$ cat src/rtl/truth_table_scanner.sv
// Truth-table scanner: walks a 3-input stimulus through all 8 combinations,
// samples the function under test once per combination and compares the
// captured table against a latched expectation.
module truth_table_scanner #(
    parameter int unsigned SETTLE = 1
) (
    input  logic       clk,
    input  logic       rst_n,
    input  logic       start,
    input  logic [7:0] expected,
    input  logic       s_in,
    output logic       x,
    output logic       y,
    output logic       z,
    output logic       busy,
    output logic       done,
    output logic [7:0] table_out,
    output logic [7:0] mismatch,
    output logic       pass
);

    localparam int unsigned IW = 3;
    localparam int unsigned CW = 4;
    localparam int unsigned TW = 8;
    localparam logic [CW-1:0] SETTLE_LAST = CW'(SETTLE - 1);
    localparam logic [IW-1:0] IDX_LAST    = IW'(7);

    typedef enum logic [1:0] {
        S_IDLE,
        S_DRIVE,
        S_SAMPLE,
        S_DONE
    } state_t;

    state_t        state_q;
    logic [IW-1:0] idx_q;
    logic [CW-1:0] settle_q;
    logic [TW-1:0] exp_q;
    logic [TW-1:0] table_q;
    logic [TW-1:0] table_d;
    logic [TW-1:0] mismatch_q;
    logic          pass_q;
    logic          busy_q;
    logic          done_q;

    // Captured table with the current sample folded in.
    always_comb begin
        table_d        = table_q;
        table_d[idx_q] = s_in;
    end

    // Scan sequencer; every output is a register updated here.
    always_ff @(posedge clk or negedge rst_n) begin
        if (!rst_n) begin
            state_q    <= S_IDLE;
            idx_q      <= '0;
            settle_q   <= '0;
            exp_q      <= '0;
            table_q    <= '0;
            mismatch_q <= '0;
            pass_q     <= 1'b0;
            busy_q     <= 1'b0;
            done_q     <= 1'b0;
        end else begin
            case (state_q)
                S_IDLE: begin
                    if (start) begin
                        exp_q      <= expected;
                        idx_q      <= '0;
                        settle_q   <= '0;
                        table_q    <= '0;
                        mismatch_q <= '0;
                        pass_q     <= 1'b0;
                        busy_q     <= 1'b1;
                        state_q    <= S_DRIVE;
                    end
                end
                S_DRIVE: begin
                    if (settle_q == SETTLE_LAST) begin
                        settle_q <= '0;
                        state_q  <= S_SAMPLE;
                    end else begin
                        settle_q <= settle_q + CW'(1);
                    end
                end
                S_SAMPLE: begin
                    table_q <= table_d;
                    if (idx_q == IDX_LAST) begin
                        // Final comparison is made from the table including this sample.
                        mismatch_q <= table_d ^ exp_q;
                        pass_q     <= ((table_d ^ exp_q) == '0);
                        done_q     <= 1'b1;
                        state_q    <= S_DONE;
                    end else begin
                        idx_q   <= idx_q + IW'(1);
                        state_q <= S_DRIVE;
                    end
                end
                S_DONE: begin
                    done_q  <= 1'b0;
                    busy_q  <= 1'b0;
                    idx_q   <= '0;
                    state_q <= S_IDLE;
                end
                default: state_q <= S_IDLE;
            endcase
        end
    end

    assign x         = idx_q[2];
    assign y         = idx_q[1];
    assign z         = idx_q[0];
    assign busy      = busy_q;
    assign done      = done_q;
    assign table_out = table_q;
    assign mismatch  = mismatch_q;
    assign pass      = pass_q;

endmodule

$ cat config.mk
export PLATFORM = ihp-sg13g2
export DESIGN_NAME = truth_table_scanner
export DESIGN_NICKNAME = d
export VERILOG_FILES = /design/src/rtl/truth_table_scanner.sv
export SDC_FILE = /design/constraint.sdc
export NUM_CORES = 1
export LEC_CHECK = 0
export BUFFER_PORTS_ARGS = -buffer_cell sg13g2_buf_4
export CAP_MARGIN = 20
export CORE_ASPECT_RATIO = 1.5
export CORE_UTILIZATION = 56
export CTS_CLUSTER_SIZE = 5
export DETAILED_ROUTE_END_ITERATION = 10
export PLACE_DENSITY = 0.77
export SETUP_SLACK_MARGIN = 0.3
export SYNTH_ARGS = -nofsm -noshare
export SYNTH_HDL_FRONTEND = slang
export SYNTH_SLANG_ARGS = --single-unit
$ cat constraint.sdc
create_clock -name clk -period 1.7 [get_ports clk]
set_clock_uncertainty 0.2 [all_clocks]
set_input_delay 0.17 -clock clk [delete_from_list [all_inputs] [get_ports clk]]
set_output_delay 0.17 -clock clk [all_outputs]
set_load 0.05 [all_outputs]
==> flow_summary.json, run 1 <==
{
  "overflow": 0,
  "fmaxAchievable_mhz": 671.9,
  "io_buffers": 33,
  "syn_area_um2": 3386,
  "finalSetupViolCount": 0,
  "p_sw_uw": 868.0,
  "share_seq_of_total_power_pct": 52.7,
  "antenna_found_initial": 0,
  "critical_path_class": "flop to flop",
  "cp-end-kind": "flop",
  "grt_setup_unrepaired": "yes",
  "syn_to_final_growth_pct": 30.01,
  "cp.arrival_ps": 1380,
  "row_count": 24,
  "fill_cells": 237,
  "cts-htree-levels": 3,
  "cellPowerDensity_nw_per_um2": 659.9,
  "hold_viol_final": 0,
  "core_um2": 5704,
  "grt_max_degree": 9,
  "cts_buffers": 9,
  "die_w_um": 98.49,
  "syn_avg_cell_area_um2": 17.36,
  "drtIter0Drc": 129,
  "tightest_slew_ps": 235.9,
  "clk_path_buf_depth": 2,
  "place_hpwl_um": 5028,
  "layout-drive-gt1-share_pct": 20.35,
  "vias_per_cell": 6.098,
  "grt_usage_pct": 7.700,
  "reg2reg_slack_ps": 210,
  "use_metal2_pct": 21.33,
  "grt_pass1_wl_um": 10640,
  "cap_viol_max_count": 0,
  "min_period_ps": 1488,
  "hold_ws_ps": 62.98,
  "power_frac_comb_pct": 33.6,
  "cts_root_buf": "buf_4",
  "rr_endpoint": "pass",
  "grt.busiest_layer": "Metal2",
  "min_to": "busy",
  "crit_required_ps": 1590,
  "firstDrtPassIters": 4,
  "tns_ps": 0,
  "die-area_um2": 12830,
  "dieHeight_um": 130.2,
  "slew_violations": 0,
  "clkTransAtPathRegs_ps": 40,
  "n_antenna_cell": 0,
  "final_cell_mix": "42 x buf_4, 40 x buf_1, 33 x dfrbpq_1",
  "final_common_cell": "buf_4",
  "synthesis.nets": 207,
  "worstHoldStart": "start",
  "cts.sinks": 36,
  "cp-start-kind": "flop",
  "yosysUniqueCellTypes": 31,
  "well_tap_count": 0,
  "postRouteAntennaNets": 0,
  "holdPathStages": 4,
  "p_int_mw": 2.037,
  "vias": 1738,
  "grt_pass1_vias": 1645,
  "min-delay-path-class": "input pin to flop",
  "max_slew_margin_pct": 90.59,
  "crit_fanout": 4,
  "start_util_pct": 59.35,
  "fanout_violations": 0,
  "clk_latency_ps": 220,
  "place_congestion": 0.4898,
  "metal3_usage_pct": 10.38,
  "ir_worst_vdd_uv": 4181,
  "rr_worst_depth": 7,
  "ys_seq_elements": 36,
  "routedWlPerCell_um": 24.10,
  "pin_count": 34,
  "p_sw_share_pct": 29.88,
  "ys_warn_count": 1,
  "nNetsFinal": 295,
  "grt_use_metal4_pct": 0.2211,
  "timing.rr.start": "idx_q[1]",
  "drc": 0,
  "power_frac_clock_pct": 13.7,
  "outcome": "finished clean",
  "synth_cells": 195,
  "ys.flop_type": "dfrbpq_1",
  "fin_crit_sh_pct": 87.55,
  "routed_wirelength_um": 6869,
  "cts_tree": "built",
  "leakagePower_nw": 115.1,
  "yosysSeqAreaShare_pct": 52.10
}
[cells in the mapped netlist, types with 2 or more instances]
library cell,number,area (um2)
a22oi_1,17,184.4
xnor2_1,7,101.6
a21oi_1,7,63.50
nor2_1,4,29.03
a221oi_1,2,29.03
buf_8,4,94.35
a21o_1,2,25.40
nand2_2,2,21.77
nand2b_1,6,54.43
inv_1,18,97.98
buf_1,3,21.77
dfrbpq_1,36,1764
mux2_1,9,163.3
nand3_1,14,127.0
nor3_1,2,18.14
nand2_1,19,137.9
and2_1,3,27.22
o21ai_1,22,199.6
buf_4,2,29.03
nand3b_1,3,38.10
nor2b_1,3,27.22
[area by class of cell]
type	count	area (um2)	area share (%)
flip-flops and latches	36	1769	40.19
multi-input cells	131	1377	31.29
repair buffers	87	1005	22.84
clock buffers	9	130.6	2.968
inverters	18	97.98	2.226
clock inverters	4	21.77	0.4946
[power by group through the flow]
stage               clock network (mW)  logic, mW  registers, mW
floorplan                            0      0.500           1.63
global placement                     0      0.811           1.54
detailed placement                   0      0.828           1.54
CTS                              0.411      0.924           1.53
global route                     0.450       1.05           1.55
finish                           0.397      0.976           1.53
[how the worst max path moves through the flow]
stage	slack, ps	to	startpoint
after floorplan	330	pass	idx_q[1]
after global placement	270	pass	idx_q[0]
after detailed placement	190	pass	idx_q[1]
after CTS	300	pass	idx_q[1]
after global routing	120	pass	idx_q[0]
final	210	pass	idx_q[1]
[flip-flops by register name (all words and copies together), names as in the netlist]
name       flops
idx_q          3
exp_q          8
pass           1
done           1
table_out      8
busy           1
mismatch       8
settle_q       4
state_q        2
[cell families after synthesis]
logic type                Yosys count  share of synthesized area (%)
xor gates and xnor gates            7                          3.002
and+or+nand+nor                    64                          17.21
buffers and inverters              28                          7.451
AOI/OAI and AO/OA                  50                          14.83
muxes                              10                          5.414
DFF                                36                          52.10
[per-layer routing]
layer	wire, um	vias to the layer above
Metal4	322	0
Metal2	3890	778
Metal3	2656	74
Metal5	0	-
Metal1	-	886
[worst max-delay path: stages (launching register included)]
cell      delay (ps)
dfrbpq_2         230
buf_8             90
nand3b_1         120
a22oi_1          140
xnor2_1          140
nor4_2           190
nand4_1          150
o21ai_1          110
[metrics by stage]
stage / setup WS [ps] / power, mW / utilization [%] / area [um2] / cells
after floorplan: 332.9 / 2.128 / - / 3391 / 195
after detailed placement: 190.1 / 2.372 / 67.46 / 3848 / 236
final: 211.6 / 2.905 / 77.16 / 4402 / 285
after global routing: 122.1 / 3.050 / 77.16 / 4402 / 285
after CTS: 300.5 / 2.864 / 75.38 / 4300 / 274
after global placement: 265.6 / 2.350 / 67.46 / 3848 / 236
[timing repair]
item	4_1_cts	5_1_grt
setup buffers	16	11
pin swaps	10	6
gates resized for setup	5	4
setup endpoints to repair	7	7
endpoints found under the hold margin	12	0
hold buffers	9	0
No activity file was read; power rests on OpenSTA's default activity.
==> run 2: changes to the inputs <==
--- a/config.mk
+++ b/config.mk
@@ -11,7 +11,7 @@
 export CORE_UTILIZATION = 56
 export CTS_CLUSTER_SIZE = 5
 export DETAILED_ROUTE_END_ITERATION = 10
-export PLACE_DENSITY = 0.77
+export PLACE_DENSITY = 0.81
 export SETUP_SLACK_MARGIN = 0.3
 export SYNTH_ARGS = -nofsm -noshare
 export SYNTH_HDL_FRONTEND = slang
==> flow_summary.json, run 2 (same netlist as run 1, synthesis figures left out) <==
{
  "outcome": "finished clean",
  "tns_ps": 0,
  "final_common_cell": "buf_4",
  "tightest_slew_ps": 222.9,
  "drc": 0,
  "cp.arrival_ps": 1330,
  "ir_worst_vdd_uv": 5724,
  "postLayoutCellArea_um2": 4440,
  "finalSetupViolCount": 0,
  "grt_pass1_wl_um": 10610,
  "antenna_found_initial": 0,
  "metal2_length_um": 3862,
  "drtIter0Drc": 126,
  "fin_crit_sh_pct": 84.08,
  "placed_area_um2": 3865,
  "overflow": 0,
  "endpoint": "pass",
  "min_period_ps": 1429,
  "routedWlPerCell_um": 24.86,
  "reg2reg_slack_ps": 270,
  "crit_family": "compound AO/OA/AOI/OAI gates",
  "pre_cts_slack_ps": 210.7,
  "grt_setup_unrepaired": "yes",
  "pin_count": 34,
  "die_w_um": 98.49,
  "p_sw_uw": 853.2,
  "timing.rr.start": "idx_q[2]",
  "hold_viol_final": 0,
  "cts_tree": "built",
  "crit_fanout": 7,
  "final.setup.worst_slack_ps": 270.6,
  "cap_viol_max_count": 0,
  "place_hpwl_um": 4880,
  "final_cell_mix": "43 x buf_4, 39 x buf_1, 33 x dfrbpq_1",
  "min-delay-path-class": "input pin to flop",
  "cts_root_buf": "buf_4",
  "fill_cells": 216,
  "slew_violations": 0,
  "crit_required_ps": 1600,
  "fanout_violations": 0,
  "nNetsFinal": 296,
  "share_seq_of_total_power_pct": 53.3,
  "cellPowerDensity_nw_per_um2": 648.1,
  "grt_pass1_vias": 1681,
  "p_sw_share_pct": 29.65,
  "fmaxAchievable_mhz": 699.6,
  "rr_endpoint": "pass",
  "clk_path_buf_depth": 2,
  "clk_latency_ps": 220,
  "crit_buf_inv": 2,
  "grt_usage_pct": 7.692,
  "vias_per_cell": 6.213,
  "syn_to_final_growth_pct": 31.14,
  "crit_cells": 7,
  "place_congestion": 0.4628,
  "routed_wirelength_um": 7110,
  "metal4_length_um": 652,
  "dieHeight_um": 130.2,
  "rr_worst_depth": 7,
  "p_int_mw": 2.024,
  "well_tap_count": 0,
  "start_util_pct": 59.35,
  "leakagePower_nw": 119.9,
  "max_slew_margin_pct": 91.11,
  "p_total_mw": 2.877,
  "routed-wl-metal3_um": 2540,
  "cp_common_cell": "o21ai_1",
  "cts_buffers": 9,
  "cp-start-kind": "flop",
  "core_um2": 5704,
  "critPathMaxStageDelay_ps": 220,
  "cts.sinks": 36,
  "clkTransAtPathRegs_ps": 40,
  "vias": 1777,
  "die-area_um2": 12830,
  "power_frac_clock_pct": 13.7,
  "postRouteAntennaNets": 0,
  "firstDrtPassIters": 4,
  "row_count": 24,
  "io_buffers": 33,
  "n_antenna_cell": 0,
  "critical_path_class": "flop to flop",
  "layout-drive-gt1-share_pct": 20.63,
  "cts-htree-levels": 3,
  "cp-startpoint": "idx_q[2]",
  "power_frac_comb_pct": 32.9,
  "crit_slowest_cell": "dfrbpq_2",
  "crit_chain": "buf_1 > inv_1 > nand2_1 > o21ai_1 > xnor2_1 > nand4_1 > o21ai_1",
  "cp-end-kind": "flop",
  "grt_max_degree": 9
}
==> run 2: cell count changes in the layout (fill, tap and decap cells not counted), sizes merged <==
cell,delta
dlygate4sd3,+1
==> run 2: repair_timing <==
item | 4_1_cts | 5_1_grt
setup endpoints to repair | 8 | 10
setup buffers | 17 | 8
pin swaps | 9 | 6
hold buffers | 10 | 0
hold endpoints to repair | 15 | 0
cloned | 0 | 0
resized for setup | 5 | 5
==> run 2: how the worst min path moves through the flow <==
stage / endpoint / from / cells after the start / slack, ps
after global placement: done / done / 2 / 80
after detailed placement: done / done / 2 / 80
after global routing: table_out[7] / s_in / 5 / 90
after CTS: table_out[7] / s_in / 5 / 70
after floorplan: busy / rst_n / 0 / 70
final: table_out[7] / s_in / 5 / 80
==> run 2: per-stage QoR <==
step	utilization, %	hold WS [ps]	instances
final	77.83	83.68	286
after global routing	77.83	91.29	286
after detailed placement	67.75	78.67	238
after CTS	76.21	72.57	278
after global placement	67.75	81.68	238
after floorplan	-	67.01	195
==> run 2: layout make-up <==
| class | instances | area [um2] | share of cell area (%) |
|---|---|---|---|
| flip-flops and latches | 36 | 1769 | 39.84 |
| multi-input cells | 131 | 1377 | 31.02 |
| repair buffers | 88 | 1043 | 23.50 |
| clock buffers | 9 | 130.6 | 2.942 |
| inverters | 18 | 97.98 | 2.207 |
| clock inverters | 4 | 21.77 | 0.4904 |
==> run 2: power by group through the flow <==
stage	logic [mW]	clock network [mW]	registers, mW
after floorplan	0.500	0	1.63
after global placement	0.808	0	1.54
after detailed placement	0.819	0	1.54
after CTS	0.916	0.400	1.53
after global routing	1.03	0.440	1.55
final	0.947	0.395	1.53
==> run 2: routing by layer <==
metal | part of all wire, % | up-vias | track usage, %
Metal5 | 0.77 | - | 0
Metal4 | 9.2 | 6 | 0.7738
Metal3 | 36 | 95 | 10.09
Metal2 | 54 | 790 | 21.11
Metal1 | - | 886 | -
==> run 2: tightest hold or removal path, stage by stage <==
cell and delay (ps):
buf_4 80, a22oi_1 70, inv_1 40, a22oi_1 60, inv_1 30
==> run 3: changes to the inputs <==
--- a/config.mk
+++ b/config.mk
@@ -5,13 +5,14 @@
 export SDC_FILE = /design/constraint.sdc
 export NUM_CORES = 1
 export LEC_CHECK = 0
+export ABC_AREA = 1
 export BUFFER_PORTS_ARGS = -buffer_cell sg13g2_buf_4
 export CAP_MARGIN = 20
 export CORE_ASPECT_RATIO = 1.5
-export CORE_UTILIZATION = 56
+export CORE_UTILIZATION = 50
 export CTS_CLUSTER_SIZE = 5
 export DETAILED_ROUTE_END_ITERATION = 10
-export PLACE_DENSITY = 0.81
+export PLACE_DENSITY = 0.76
 export SETUP_SLACK_MARGIN = 0.3
 export SYNTH_ARGS = -nofsm -noshare
 export SYNTH_HDL_FRONTEND = slang
==> constraint.sdc (replaced) <==
create_clock -name clk -period 1.31 [get_ports clk]
set_clock_uncertainty 0.2 [all_clocks]
set_input_delay 0.131 -clock clk [delete_from_list [all_inputs] [get_ports clk]]
set_output_delay 0.131 -clock clk [all_outputs]
set_load 0.05 [all_outputs]
==> flow_summary.json, run 3 <==
{
  "yosysUniqueCellTypes": 24,
  "final_cell_mix": "43 x buf_4, 32 x nand2_1, 32 x buf_1",
  "io_buffers": 33,
  "cp-end-kind": "flop",
  "synthTopCellsByCount": "59 x nand2_1, 36 x dfrbpq_1, 31 x nand3_1, 20 x o21ai_1, 15 x inv_1",
  "start_util_pct": 51.83,
  "grt_setup_unrepaired": "yes",
  "die-area_um2": 13910,
  "fin_crit_sh_pct": 102.4,
  "fill_cells": 262,
  "min-delay-path-class": "input pin to flop",
  "ys_warn_count": 1,
  "final_common_cell": "buf_4",
  "leakagePower_nw": 140.7,
  "place_congestion": 0.4594,
  "failed_checks": "negative setup slack",
  "multi_input_area_um2": 1560,
  "well_tap_count": 0,
  "crit_fanout": 5,
  "crit_cells": 11,
  "clk_latency_ps": 230,
  "critPathMaxStageDelay_ps": 220,
  "pin_count": 34,
  "n_antenna_cell": 0,
  "rr_worst_depth": 11,
  "antenna_found_initial": 0,
  "crit_chain": "buf_8 > nor2_2 > buf_2 > buf_1 > nand3_1 > nand3_1 > nand2_2 > nand2_2 > nor2_2 > nand3_1 > nand2_1",
  "fmaxAchievable_mhz": 745.3,
  "grt_pass1_wl_um": 11920,
  "synth_area_leaders": "dfrbpq_1 52%, nand2_1 13%, nand3_1 8.3%, o21ai_1 5.3%, a21oi_1 3.5%",
  "firstDrtPassIters": 4,
  "reg2reg_slack_ps": -30,
  "nNetsFinal": 346,
  "cellPowerDensity_nw_per_um2": 1004,
  "vias_per_cell": 5.804,
  "cts-htree-levels": 3,
  "tightest_slew_ps": 178.4,
  "syn_avg_cell_area_um2": 15.17,
  "hold_viol_final": 0,
  "metal4_length_um": 714,
  "clkTransAtPathRegs_ps": 40,
  "fanout_violations": 0,
  "layout-drive-gt1-share_pct": 39.88,
  "postRouteAntennaNets": 0,
  "postLayoutCellArea_um2": 5155,
  "ys.flop_type": "dfrbpq_1",
  "ys_seq_elements": 36,
  "ir_worst_vdd_uv": 12540,
  "final.setup.worst_slack_ps": -31.75,
  "critical_path_class": "flop to flop",
  "cts_buffers": 9,
  "routed_wirelength_um": 8214,
  "cts.sinks": 36,
  "synth_area_leader_cell": "dfrbpq_1",
  "postLayoutCoreUtil_pct": 78.61,
  "placed_area_um2": 3950,
  "endpoint": "pass",
  "grt_pass1_vias": 1898,
  "metal2_length_um": 4736,
  "routed-wl-metal3_um": 2763,
  "crit_buf_inv": 3,
  "routed.top_layer": "Metal4",
  "synthesis.nets": 236,
  "crit_family": "simple AND/OR/NAND/NOR gates",
  "max_slew_margin_pct": 92.89,
  "outcome": "finished, violations left",
  "dieHeight_um": 136.0,
  "drtIter0Drc": 164,
  "synth_cells": 224,
  "overflow": 0,
  "cp-start-kind": "flop",
  "place_hpwl_um": 5124,
  "crit_slowest_cell": "dfrbpq_2",
  "finalSetupViolCount": 2,
  "clk_path_buf_depth": 2,
  "yosysSeqAreaShare_pct": 51.90,
  "cts_root_buf": "buf_4",
  "timing.rr.start": "idx_q[0]",
  "vias": 1950,
  "cp_common_cell": "nand3_1",
  "crit_required_ps": 1220,
  "syn_to_final_growth_pct": 51.68,
  "cp-startpoint": "idx_q[0]",
  "grt_max_degree": 9,
  "synth.top_cell.area_share_pct": 51.90,
  "min_period_ps": 1342,
  "die_w_um": 102.3,
  "cap_viol_max_count": 0,
  "row_count": 26,
  "holdPathStages": 5,
  "cp.arrival_ps": 1250,
  "seq_area_um2": 1773,
  "yosysMostFrequentCell": "nand2_1",
  "slew_violations": 0,
  "cts_tree": "built",
  "rr_endpoint": "pass",
  "routedWlPerCell_um": 24.45,
  "grt_usage_pct": 8.066,
  "syn_area_um2": 3398,
  "core_um2": 6557,
  "drc": 0
}
## run 3: changes by cell type in the layout (fill, tap and decap cells not counted), moves of 6 or more
| cell | previous run | this run |
|---|---|---|
| buf_1 | 39 | 32 |
| buf_2 | 1 | 9 |
| inv_1 | 22 | 16 |
| mux2_1 | 9 | 1 |
| nand3_1 | 14 | 31 |
| nand2_2 | 2 | 27 |
| a22oi_1 | 17 | 0 |
| nor2_2 | 2 | 11 |
| nand2_1 | 19 | 32 |
| buf_8 | 4 | 16 |
| xnor2_1 | 7 | 1 |
## run 3: metrics by stage
step / std cells / worst slack, ps / power, mW / TNS [ps] / hold slack, ps
2_1_floorplan: 224 / 98.67 / 3.192 / 0 / 23.67
3_3_place_gp: 271 / 53.93 / 3.525 / 0 / 79.77
3_5_place_dp: 271 / 36.49 / 3.559 / 0 / 83.71
4_1_cts: 323 / 107.3 / 4.747 / 0 / 59.76
5_1_grt: 336 / -83.27 / 5.433 / -163.8 / 69.25
6_report: 336 / -31.75 / 5.176 / -60.09 / 72.05
## run 3: worst min-delay path by stage
stage | end | start
2_1_floorplan | exp_q[3] | expected[3]
3_3_place_gp | mismatch[4] | mismatch[4]
3_5_place_dp | mismatch[4] | mismatch[4]
4_1_cts | table_out[2] | start
5_1_grt | table_out[4] | start
6_report | table_out[4] | start
## run 3: metal layers
layer   vias to the layer above  global-route usage, %
Metal5                        -                      0
Metal4                        0                 0.5917
Metal3                       97                  9.938
Metal2                      861                  24.22
Metal1                      992                      -
## run 3: cell families after synthesis
logic type / after synthesis / share of synthesized area [%]
AOI/OAI and AO/OA: 34 / 9.183
DFF: 36 / 51.90
buffers and inverters: 26 / 6.941
and+or+nand+nor: 126 / 31.02
muxes: 1 / 0.5339
xor gates and xnor gates: 1 / 0.4271
## run 3: what timing repair did
| action | CTS | global route |
|---|---|---|
| endpoints found under the setup margin | 35 | 54 |
| endpoints found under the hold margin | 9 | 0 |
| hold buffers | 9 | 0 |
| pin swaps | 31 | 9 |
| setup buffers | 30 | 13 |
| gates resized for setup | 58 | 32 |
## run 3: tightest hold or removal path: stages
cell and delay (ps):
buf_4 70, o21ai_1 70, buf_4 110, nand2_2 40, nand2_2 40
## run 3: report_power, final
| part | total, mW | internal (mW) | switching (mW) |
|---|---|---|---|
| Clock | 0.524 | 0.261 | 0.263 |
| Sequential | 2.12 | 1.94 | 0.180 |
| Combinational | 2.54 | 1.26 | 1.28 |
| Total | 5.18 | 3.45 | 1.72 |
## run 3: cell type report
| class | count | share of cell area [%] |
|---|---|---|
| inverter | 21 | 3.027 |
| clock inverter | 4 | 0.4224 |
| timing repair buffer | 104 | 29.36 |
| sequential | 36 | 34.39 |
| multi-input combinational | 162 | 30.27 |
| clock buffer | 9 | 2.534 |
